[config.mk]
export PLATFORM = asap7
export DESIGN_NAME = ber_test_scheduler
export DESIGN_NICKNAME = d
export VERILOG_FILES = /design/src/rtl/ber_test_scheduler.sv
export SDC_FILE = /design/constraint.sdc
export NUM_CORES = 1
export LEC_CHECK = 0
export BUFFER_PORTS_ARGS = -buffer_cell BUFx2_ASAP7_75t_R
export CAP_MARGIN = 15
export CORE_MARGIN = 0.75
export CORE_UTILIZATION = 48
export CORNER = TC
export CTS_CLUSTER_DIAMETER = 20
export DETAILED_ROUTE_END_ITERATION = 8
export PLACE_DENSITY_LB_ADDON = 0.08
export SLEW_MARGIN = 20
export SYNTH_ARGS = -nofsm -noshare
export SYNTH_HDL_FRONTEND = slang
export SYNTH_SLANG_ARGS = --single-unit
[constraint.sdc]
# times in ps, capacitances in fF
create_clock -name clk -period 970 [get_ports clk]
set_clock_uncertainty 5 [all_clocks]
set_input_delay 97 -clock clk [delete_from_list [all_inputs] [get_ports clk]]
set_output_delay 97 -clock clk [all_outputs]
set_load 2 [all_outputs]
[src/rtl/ber_test_scheduler.sv]
// BER test run sequencer: paced numbered TX words, timed RX matching and error statistics.
// Optional macro BER_SCHED_PRBS_EN selects an LFSR payload instead of the packet index.
module ber_test_scheduler #(
  parameter int W       = 32,
  parameter int PERIOD  = 2000,
  parameter int TIMEOUT = 1500,
  parameter int CNT_W   = 32
) (
  input  logic             clk,
  input  logic             reset_b,
  input  logic             start,
  input  logic             abort,
  input  logic [15:0]      num_packets,
  output logic [W-1:0]     tx_data,
  output logic             tx_valid,
  input  logic             tx_ready,
  input  logic [W-1:0]     rx_data,
  input  logic             rx_valid,
  output logic             busy,
  output logic             done,
  output logic [15:0]      pkt_sent,
  output logic [15:0]      pkt_err,
  output logic [15:0]      pkt_lost,
  output logic [CNT_W-1:0] bit_err
);

  localparam int TW = $clog2(PERIOD + 1);

  typedef enum logic [2:0] {IDLE, SEND, WAIT_RX, CHECK, GAP, FIN} state_t;

  state_t         state;
  logic [TW-1:0]  timer;
  logic [15:0]    num_latched;
  logic [W-1:0]   expected;
  logic [W-1:0]   err_vec;
  logic           start_acc;
  logic           handshake;
  logic           period_up;
  logic           timed_out;
  logic           more_pkts;
  logic [5:0]     err_bits;
  logic [CNT_W:0] bit_sum;
  logic [W-1:0]   first_word;
  logic [W-1:0]   next_word;

  function automatic logic [5:0] popcount(input logic [W-1:0] v);
    logic [5:0] c;
    c = '0;
    for (int i = 0; i < W; i++) c = c + 6'(v[i]);
    return c;
  endfunction

  // timer reads k during cycle t0+k, where t0 is the accepted handshake cycle
  assign start_acc = (state == IDLE) && start && !abort;
  assign handshake = (state == SEND) && tx_valid && tx_ready && !abort;
  assign period_up = timer >= TW'(PERIOD - 1);
  assign timed_out = timer >= TW'(TIMEOUT);
  assign more_pkts = pkt_sent < num_latched;
  assign err_bits  = popcount(err_vec);
  assign bit_sum   = {1'b0, bit_err} + (CNT_W+1)'(err_bits);

`ifdef BER_SCHED_PRBS_EN
  localparam logic [31:0] LFSR_SEED = 32'hFFFFFFFF;
  logic [31:0] lfsr;
  logic [31:0] lfsr_step;

  assign lfsr_step  = {lfsr[30:0], ^(lfsr & 32'hF8200000)};
  assign first_word = {1'b1, LFSR_SEED[W-2:0]};
  assign next_word  = {1'b1, lfsr_step[W-2:0]};

  always_ff @(posedge clk or negedge reset_b) begin
    if (!reset_b)       lfsr <= LFSR_SEED;
    else if (start_acc) lfsr <= LFSR_SEED;
    else if (handshake) lfsr <= lfsr_step;
  end
`else
  logic [15:0] next_index;

  assign next_index = pkt_sent + 16'd1;
  assign first_word = {1'b1, {(W-1){1'b0}}};
  assign next_word  = {1'b1, (W-1)'(next_index)};
`endif

  always_ff @(posedge clk or negedge reset_b) begin
    if (!reset_b) begin
      state       <= IDLE;
      timer       <= '0;
      num_latched <= '0;
      expected    <= '0;
      err_vec     <= '0;
      tx_data     <= '0;
      tx_valid    <= 1'b0;
      busy        <= 1'b0;
      done        <= 1'b0;
      pkt_sent    <= '0;
      pkt_err     <= '0;
      pkt_lost    <= '0;
      bit_err     <= '0;
    end else begin
      done <= 1'b0;
      // abort wins over everything, and the pending word is simply dropped
      if (state != IDLE && state != FIN && abort) begin
        tx_valid <= 1'b0;
        done     <= 1'b1;
        state    <= FIN;
      end else begin
        case (state)
          IDLE: begin
            if (start_acc) begin
              busy        <= 1'b1;
              num_latched <= num_packets;
              pkt_sent    <= '0;
              pkt_err     <= '0;
              pkt_lost    <= '0;
              bit_err     <= '0;
              timer       <= '0;
              tx_data     <= first_word;
              // an empty run passes through GAP so done lands two cycles after start
              if (num_packets == 16'd0) begin
                state <= GAP;
              end else begin
                tx_valid <= 1'b1;
                state    <= SEND;
              end
            end
          end
          SEND: begin
            if (handshake) begin
              tx_valid <= 1'b0;
              pkt_sent <= pkt_sent + 16'd1;
              expected <= tx_data;
              tx_data  <= next_word;
              timer    <= TW'(1);
              state    <= WAIT_RX;
            end
          end
          WAIT_RX: begin
            timer <= timer + TW'(1);
            if (rx_valid) begin
              err_vec <= rx_data ^ expected;
              state   <= CHECK;
            end else if (timed_out) begin
              pkt_lost <= pkt_lost + 16'd1;
              state    <= GAP;
            end
          end
          CHECK: begin
            timer <= timer + TW'(1);
            if (bit_sum[CNT_W]) bit_err <= '1;
            else                bit_err <= bit_sum[CNT_W-1:0];
            if (err_vec != '0) pkt_err <= pkt_err + 16'd1;
            if (!period_up) begin
              state <= GAP;
            end else if (more_pkts) begin
              tx_valid <= 1'b1;
              state    <= SEND;
            end else begin
              done  <= 1'b1;
              state <= FIN;
            end
          end
          GAP: begin
            timer <= timer + TW'(1);
            if (period_up || pkt_sent == 16'd0) begin
              if (more_pkts) begin
                tx_valid <= 1'b1;
                state    <= SEND;
              end else begin
                done  <= 1'b1;
                state <= FIN;
              end
            end
          end
          FIN: begin
            busy  <= 1'b0;
            state <= IDLE;
          end
          default: state <= IDLE;
        endcase
      end
    end
  end

endmodule

## Word level (Yosys, flattened, before mapping)

Cells that the tools add are included.

| storage, ports and cells | value |
|---|---|
| register bits after elaboration | 209 |
| input bits | 54 |
| output and inout bits | 115 |
| logic and storage cells | 145 |

| cells by class | value |
|---|---|
| $add $sub $neg | 36 |
| magnitude comparators | 3 |
| eq/ne operators | 17 |
| mux-type cells | 42 |
| bitwise operators | 2 |
| reduce and logical (&&, ||, !) cells | 32 |

Operator list:

| operator | count |
|---|---|
| 6-bit by 1-bit adder with 6-bit output | 26 |
| 32-bit two-way mux | 4 |
| 32-bit one-hot mux with 2 select lines | 2 |
| 16-bit one-hot mux with 2 select lines | 3 |
| 16-bit two-way mux | 5 |
| 16-bit by 1-bit adder with 16-bit output, second input constant | 3 |
| 32-bit by 6-bit adder with 33-bit output | 1 |
| 11-bit one-hot mux with 3 select lines | 1 |
| 16-bit zero test | 2 |
| 32-bit nonzero test | 1 |
| 32-bit bitwise XOR | 1 |
| 3-bit two-way mux | 9 |
| 11-bit >= comparator, second input constant | 2 |
| 11-bit two-way mux | 2 |
| 16-bit < comparator | 1 |
| 4-bit AND reduction | 4 |
| 3-bit one-hot mux with 5 select lines | 1 |
| 3-bit AND reduction | 5 |
| 1-bit two-way mux | 12 |
| 3-bit != test, second input constant | 4 |
| 11-bit by 1-bit adder with 11-bit output, second input constant | 1 |
| 2-bit != test, second input constant | 5 |
| 2-bit nonzero test | 4 |
| 1-bit logical AND | 7 |
| 21 further kinds | 26 |

## Logic depth before layout (Yosys ltp)

Gate-level depths: netlist of the first run.

| logic depth | value |
|---|---|
| word-level depth | 34 |
| gate-level depth with buffers | 23 |
| depth with buffers taken out | 21 |

## Worst setup path after synthesis of the first run

Ideal clock, no wire load.

| timing path | value |
|---|---|
| path kind | reg-to-reg |
| start point | register err_vec[0] |
| end point | register bit_err[22] |
| library setup time | 8.5 ps |
| data arrival time | 862.5 ps |
| required time | 956.5 ps |
| path slack | 94.0 ps |
| cell stages (with the launch flop) | 23 |
| path buffers | 1 |
| clock period less this slack | 876.0 ps |
| cell sequence | DFFASRHQNx1 INVx1 FAx1 FAx1 INVx1 FAx1 INVx1 FAx1 INVx1 FAx1 INVx1 FAx1 FAx1 FAx1 NAND2x1 OA21x2 OA31x2 OA33x2 OA21x2 BUFx4f OR4x1 OR5x1 OA211x2 |

| on the way | value |
|---|---|
| cells in the longest elaborated chain, start to end | 34 |

Ends and longest elaborated chain:

| what | line | text |
|---|---|---|
| start, declared | 35 | `logic [W-1:0] err_vec;` |
| start signal, assigned | 140 | `err_vec <= rx_data ^ expected;` |
| 1-bit by 1-bit adder with 2-bit output | 49 | `for (int i = 0; i < W; i++) c = c + 6'(v[i]);` |
| 2-bit by 1-bit adder with 3-bit output | 49 |  |
| 3-bit by 1-bit adder with 4-bit output | 49 |  |
| 4-bit by 1-bit adder with 5-bit output | 49 |  |
| 5-bit by 1-bit adder with 6-bit output | 49 |  |
| 6-bit by 1-bit adder with 6-bit output (26 in a row) | 49 |  |
| 32-bit by 6-bit adder with 33-bit output | 60 | `assign bit_sum = {1'b0, bit_err} + (CNT_W+1)'(err_bits);` |
| 32-bit two-way mux | 149 | `if (bit_sum[CNT_W]) bit_err <= '1;` |
| 32-bit one-hot mux with 2 select lines | 107 | `case (state)` |
| end signal, assigned | 150 | `else bit_err <= bit_sum[CNT_W-1:0];` |
| end, declared | 24 | `output logic [CNT_W-1:0] bit_err` |

Every way passes these cells.
A chain may end at the register's enable or synchronous reset.

## Final worst setup path of the first run

| timing path | value |
|---|---|
| start point | register err_vec[2] |
| end point | register bit_err[22] |

| on the way | value |
|---|---|
| cells in the longest elaborated chain, start to end | 33 |

Ends and longest elaborated chain:

| what | line |
|---|---|
| 2-bit by 1-bit adder with 3-bit output | 49 |
| 3-bit by 1-bit adder with 4-bit output | 49 |
| 4-bit by 1-bit adder with 5-bit output | 49 |
| 5-bit by 1-bit adder with 6-bit output | 49 |
| 6-bit by 1-bit adder with 6-bit output (26 in a row) | 49 |
| 32-bit by 6-bit adder with 33-bit output | 60 |
| 32-bit two-way mux | 149 |
| 32-bit one-hot mux with 2 select lines | 107 |

Every way passes these cells.

==> results.sh, run 1 <==
export IMPL_fin_ws_ps=41.7
export IMPL_worstSetupPathType="flip-flop to flip-flop"
export IMPL_dp_hpwl_um=2260
export IMPL_ys_warnings_count=1
export IMPL_ys_ff_latch=163
export IMPL_rows=64
export IMPL_wl_per_cell_um=2.05
export IMPL_post_route_min_period_ps=928
export IMPL_synth_common_cells="DFFASRHQNx1 (163), INVx1 (138), AO21x1 (94), BUFx2 (70), NOR2x1 (66)"
export IMPL_synth_top_area_cell="DFFASRHQNx1"
export IMPL_rsz0062_at_grt="yes"
export IMPL_io_buffers=153
export IMPL_drv_cap=0
export IMPL_status="finished, final reports clean"
export IMPL_cts_tree="done"
export IMPL_synthToLayoutAreaGrowth_pct=15.9
export IMPL_grt_m2_usage_pct=24.0
export IMPL_cts_num_sinks=163
export IMPL_synth_cell_type_count=48
export IMPL_drt_iter0_drc=333
export IMPL_cts_buffers=17
export IMPL_place_ws_ps=34.9
export IMPL_grt_usage_pct=10.3
export IMPL_async_flop_share_pct=100
export IMPL_top_usage_layer="M2"
export IMPL_gp_congestion=0.559
export IMPL_ant_nets=0
export IMPL_synth_most_common_cell="DFFASRHQNx1"
export IMPL_grt_use_m3_pct=21.2
export IMPL_avgViaCountPerCell=7.16
export IMPL_worst_pin_slew_ps=254
export IMPL_fin_util_pct=56.6
export IMPL_synth_top_flop_cell="DFFASRHQNx1"
export IMPL_slew_headroom_pct=20.6
export IMPL_cp_start_kind="flip-flop"
export IMPL_drtPass1Iterations=4
export IMPL_core_area_um2=303
export IMPL_grt_use_m4_pct=2.46
export IMPL_cts_buffer_depth=2
export IMPL_drt_total_wl_um=3060
export IMPL_die_w_um=19.1
export IMPL_critical_path_required_ps=1042
export IMPL_setup_viol=0
export IMPL_clock_latency_ps=88
export IMPL_drive_above_1_share_pct=27.6
export IMPL_crit_path_end_kind="flip-flop"
export IMPL_grt_pass1_vias=9889
export IMPL_post_synth_top_area_fraction_pct=41.7
export IMPL_overflow=0
export IMPL_drc=0
export IMPL_syn_area_um2=148
export IMPL_hold_viol_final=0
export IMPL_post_synth_cell_area_avg_um2=0.138
export IMPL_ys_seq_area_share_pct=41.7
export IMPL_hold_path_class="input port to asynchronous set/reset pin"
export IMPL_dieArea_um2=363
export IMPL_synth_area_leaders="DFFASRHQNx1 (42%), AO21x1 (5.6%), XNOR2x2 (4.2%)"
export IMPL_final_nets=1436
export IMPL_root_buffer="BUFx4"
export IMPL_ios=169
export IMPL_grt_max_degree=91
export IMPL_synthCells=1071
export IMPL_clk_pin_slew_ps=19
export IMPL_initial_core_util_pct=48.8
export IMPL_fin_crit_sh_pct=95.7
export IMPL_grt_first_pass_wirelength_um=4850
export IMPL_fp_dieH_um=19.1
export IMPL_num_vias=10700
export IMPL_worstPathArrival_ps=1001
export IMPL_critPathMaxFanout=12
export IMPL_fmax_ghz=1.08
export IMPL_report_final_slew_viol_count=0
export IMPL_n_antenna_cell=0
export IMPL_htree_levels=4
==> critical path, stage by stage (launching register included) <==
cell and delay [ps]:
DFFASRHQNx1 68, INVx1 18, FAx1 79, FAx1 32, INVx1 21, FAx1 37
FAx1 94, INVx1 20, FAx1 120, INVx1 22, FAx1 63, XOR2x2 47
NAND2x1 11, OA21x2 22, OA21x2 21, OR5x1 46, AO21x2 44, OR4x1 58
OR5x1 50, OA211x2 36
==> metal layers <==
metal / wire, um / up-vias
M5: 110 / 0
M4: 235 / 132
M1: - / 3941
M2: 1160 / 6011
M6: 0 / 0
M7: 0 / -
M3: 1550 / 627
==> through the flow <==
step                cell area, um2  setup TNS (ps)  cells  hold WS (ps)
floorplan                      156               0   1247          48.9
global placement               165               0   1457          50.9
detailed placement             165               0   1457          50.8
CTS                            171               0   1488          21.7
global route                   172           -1.89   1495          18.5
finish                         172               0   1495          19.3
==> logic make-up after synthesis <==
logic type / share of synthesized area (%)
other: 0.0591
xor gates and xnor gates: 5.22
buffers and inverters: 7.99
and+or+nand+nor: 24.1
DFF: 41.7
adders and majority gates: 4.26
AOI/OAI and AO/OA: 16.6
==> path summary, 6_finish.rpt <==
kind	endpoint	startpoint	cells past startpoint	slack, ps
hold / removal	num_latched[10]	reset_b	1	19
max in group asynchronous	bit_err[20]	reset_b	2	765
setup / recovery	bit_err[22]	err_vec[2]	19	42
min in group clk	err_vec[25]	rx_data[25]	2	25
setup reg to reg	bit_err[22]	err_vec[2]	19	42
hold reg to reg	tx_data[31]	tx_data[31]	1	51
==> flip-flops by register name, summed over array words and instances (netlist names), 2 cells and up <==
| register | cells |
|---|---|
| tx_data | 2 |
| pkt_sent | 15 |
| pkt_err | 16 |
| bit_err | 32 |
| num_latched | 16 |
| expected | 17 |
| timer | 11 |
| err_vec | 32 |
| state | 3 |
| pkt_lost | 16 |
==> placed cells by master (no fill, tap or decap), types with 3 or more instances in the layout <==
cell type and count:
NOR2x1 66, OR5x1 16, XOR2x2 7, AO22x1 9
BUFx10 19, NAND2x1 63, BUFx3 11, AND5x1 6
OR3x1 54, NOR3x1 5, AOI21x1 10, XNOR2x2 39
AND4x1 15, AO21x1 94, DFFASRHQNx1 163, BUFx2 153
OAI21x1 33, OR2x2 25, INVx6 3, AND3x1 51
TIELOx1 15, FAx1 27, OR4x2 3, MAJx2 5
AND2x2 28, OR4x1 41, INVx1 138, OA21x2 41
AO32x1 7, AO211x2 3, OA211x2 15, TIEHIx1 163
AOI221x1 5
==> layout make-up <==
type / instances / area, um2
clock buffer: 23 / 4.40
clock inverter: 8 / 0.991
fill: 1719 / 132
inverter: 139 / 6.09
multi-input combinational: 691 / 74.5
sequential: 163 / 61.8
tap: 128 / 3.73
tie: 178 / 7.79
timing repair buffer: 165 / 12.3
==> timing repair <==
item                                    in CTS  in global routing
setup buffers                                0                  7
endpoints found under the setup margin       0                  6
resized for setup                            0                  2
hold buffers                                 0                  0
Power of run 1 is left out: the tool's default activity adds up to more than one toggle a clock period on the data nets, which glitch-free logic cannot reach.
==> run 2: changes to the inputs <==
CORE_UTILIZATION = 59   (was 48)
==> run 2 against run 1 <==
The run now ends with slew limit unresolved. First-iteration DRC count shrank 5.1%. Critical path depth grew 3. Design area grew 0.53%. Setup slack lost 2.5 ps. Count of clock-buffer cells in the layout shrank 3. Utilization grew 13 points. Sequential cell count is the same. Via count grew 0.56%.
==> results.sh, run 2 (synthesized netlist as in run 1, its figures left out) <==
export IMPL_drt_total_wl_um=3000
export IMPL_r2r_start="err_vec[16]"
export IMPL_crit_buf_inv=6
export IMPL_drt_iter0_drc=316
export IMPL_ios=169
export IMPL_num_vias=10800
export IMPL_gp_congestion=0.579
export IMPL_setup_viol=0
export IMPL_htree_levels=4
export IMPL_drc=0
export IMPL_rows=58
export IMPL_reg2reg_slack_ps=39
export IMPL_ff2ff_path_depth=22
export IMPL_cts_num_sinks=163
export IMPL_grt_max_degree=112
export IMPL_layout_common_cells="DFFASRHQNx1 (163), TIEHIx1 (163), BUFx2 (154)"
export IMPL_holdWs_ps=16.2
export IMPL_final_nets=1440
export IMPL_violations="slew limit"
export IMPL_dp_hpwl_um=2190
export IMPL_die_w_um=17.3
export IMPL_clk_pin_slew_ps=20
export IMPL_dieArea_um2=301
export IMPL_worstSetupPathType="flip-flop to flip-flop"
export IMPL_worstPathArrival_ps=1002
export IMPL_synthToLayoutAreaGrowth_pct=16.5
export IMPL_ctsHoldBuffers=0
export IMPL_root_buffer="BUFx4"
export IMPL_clock_latency_ps=88
export IMPL_fmax_ghz=1.07
export IMPL_cts_buffers=17
export IMPL_grt_first_pass_wirelength_um=4770
export IMPL_place_ws_ps=36.5
export IMPL_ant_nets=0
export IMPL_fin_crit_sh_pct=96.0
export IMPL_fin_cells=1488
export IMPL_post_route_min_period_ps=931
export IMPL_initial_core_util_pct=59.8
export IMPL_critical_path_endpoint="bit_err[21]"
export IMPL_avgViaCountPerCell=7.24
export IMPL_crit_chain="INVx1, FAx1, FAx1, INVx1, FAx1, INVx1, FAx1, INVx1, FAx1, INVx1, FAx1, FAx1, FAx1, NAND2x1, OA21x2, OA21x2, OR5x1, AO21x2, OR4x1, BUFx3, OR4x2, AND3x1"
export IMPL_cp_start_kind="flip-flop"
export IMPL_cts_tree="done"
export IMPL_startpoint="err_vec[16]"
export IMPL_worst_pin_slew_ps=365
export IMPL_setup_tns_ps=0
export IMPL_hold_viol_final=0
export IMPL_cp_slowest_cell="FAx1"
export IMPL_core_area_um2=248
export IMPL_top_regs="bit_err x32, err_vec x32, expected x17"
export IMPL_regToRegEndpoint="bit_err[21]"
export IMPL_cts_buffer_depth=2
export IMPL_drv_cap=0
export IMPL_report_final_slew_viol_count=38
export IMPL_wl_per_cell_um=2.01
export IMPL_crit_path_end_kind="flip-flop"
export IMPL_grt_usage_pct=12.1
export IMPL_critical_path_required_ps=1041
export IMPL_crit_top_cell="FAx1"
export IMPL_drive_above_1_share_pct=27.8
export IMPL_slew_headroom_pct=-14.0
export IMPL_status="finished, violations left"
export IMPL_grt_pass1_vias=9995
export IMPL_hold_path_class="input port to asynchronous set/reset pin"
export IMPL_fin_ws_ps=39.3
export IMPL_dp_cells=1445
export IMPL_crit_family="adder cells"
export IMPL_n_antenna_cell=0
export IMPL_cp_num_cells=22
export IMPL_overflow=0
export IMPL_max_stage_delay_ps=70
export IMPL_fp_dieH_um=17.3
export IMPL_drtPass1Iterations=4
export IMPL_critPathMaxFanout=6
export IMPL_io_buffers=153
## run 2: cell count changes in the layout (fill, tap and decap cells not counted), sizes merged
cell     before  now
CKINVDC       1    5
AO21         95   96
## run 2: timing repair
action	CTS	global route
setup buffers	0	10
endpoints found under the setup margin	0	15
gates resized for setup	0	3
## run 2: how the worst min path moves through the flow
stage                startpoint              end  slack (ps)  cells after the start
finish                  reset_b  num_latched[10]          16                      1
global route            reset_b  num_latched[10]          18                      1
CTS                     reset_b  num_latched[10]          20                      1
detailed placement  tx_data[31]      tx_data[31]          51                      1
global placement    tx_data[31]      tx_data[31]          51                      1
floorplan           tx_data[31]      tx_data[31]          49                      1
## run 2: layout make-up
type	count	area, um2
Timing Repair Buffer	168	12.6
Inverter	139	6.11
Multi-Input combinational cell	692	74.6
Clock buffer	20	3.85
Clock inverter	12	2.39
Fill cell	1382	75.2
Sequential cell	163	61.8
Tap cell	116	3.38
Tie cell	178	7.79
## run 2: worst reg2reg max path, stage delays in order, from the launching register on
cell and delay, ps:
DFFASRHQNx1 66, INVx1 22, FAx1 70, FAx1 71
INVx1 19, FAx1 51, INVx1 20, FAx1 57
INVx1 21, FAx1 52, INVx1 20, FAx1 62
FAx1 44, FAx1 42, NAND2x1 19, OA21x2 23
OA21x2 21, OR5x1 53, AO21x2 41, OR4x1 52
BUFx3 25, OR4x2 44, AND3x1 19
## run 2: through the flow
step | util [%] | area, um2
CTS | 69.2 | 171
finish | 69.6 | 173
detailed placement | 66.6 | 165
floorplan | - | 156
global route | 69.6 | 173
global placement | 66.6 | 165
## run 2: routing by layer
metal | GRT usage (%) | up-vias | wire length (um)
M7 | 0 | - | 0
M6 | 0 | 0 | 0
M5 | 3.60 | 2 | 118
M4 | 2.79 | 145 | 279
M3 | 25.1 | 731 | 1560
M2 | 27.7 | 5941 | 1040
M1 | - | 3952 | -
Power of run 2 is left out for the same reason.
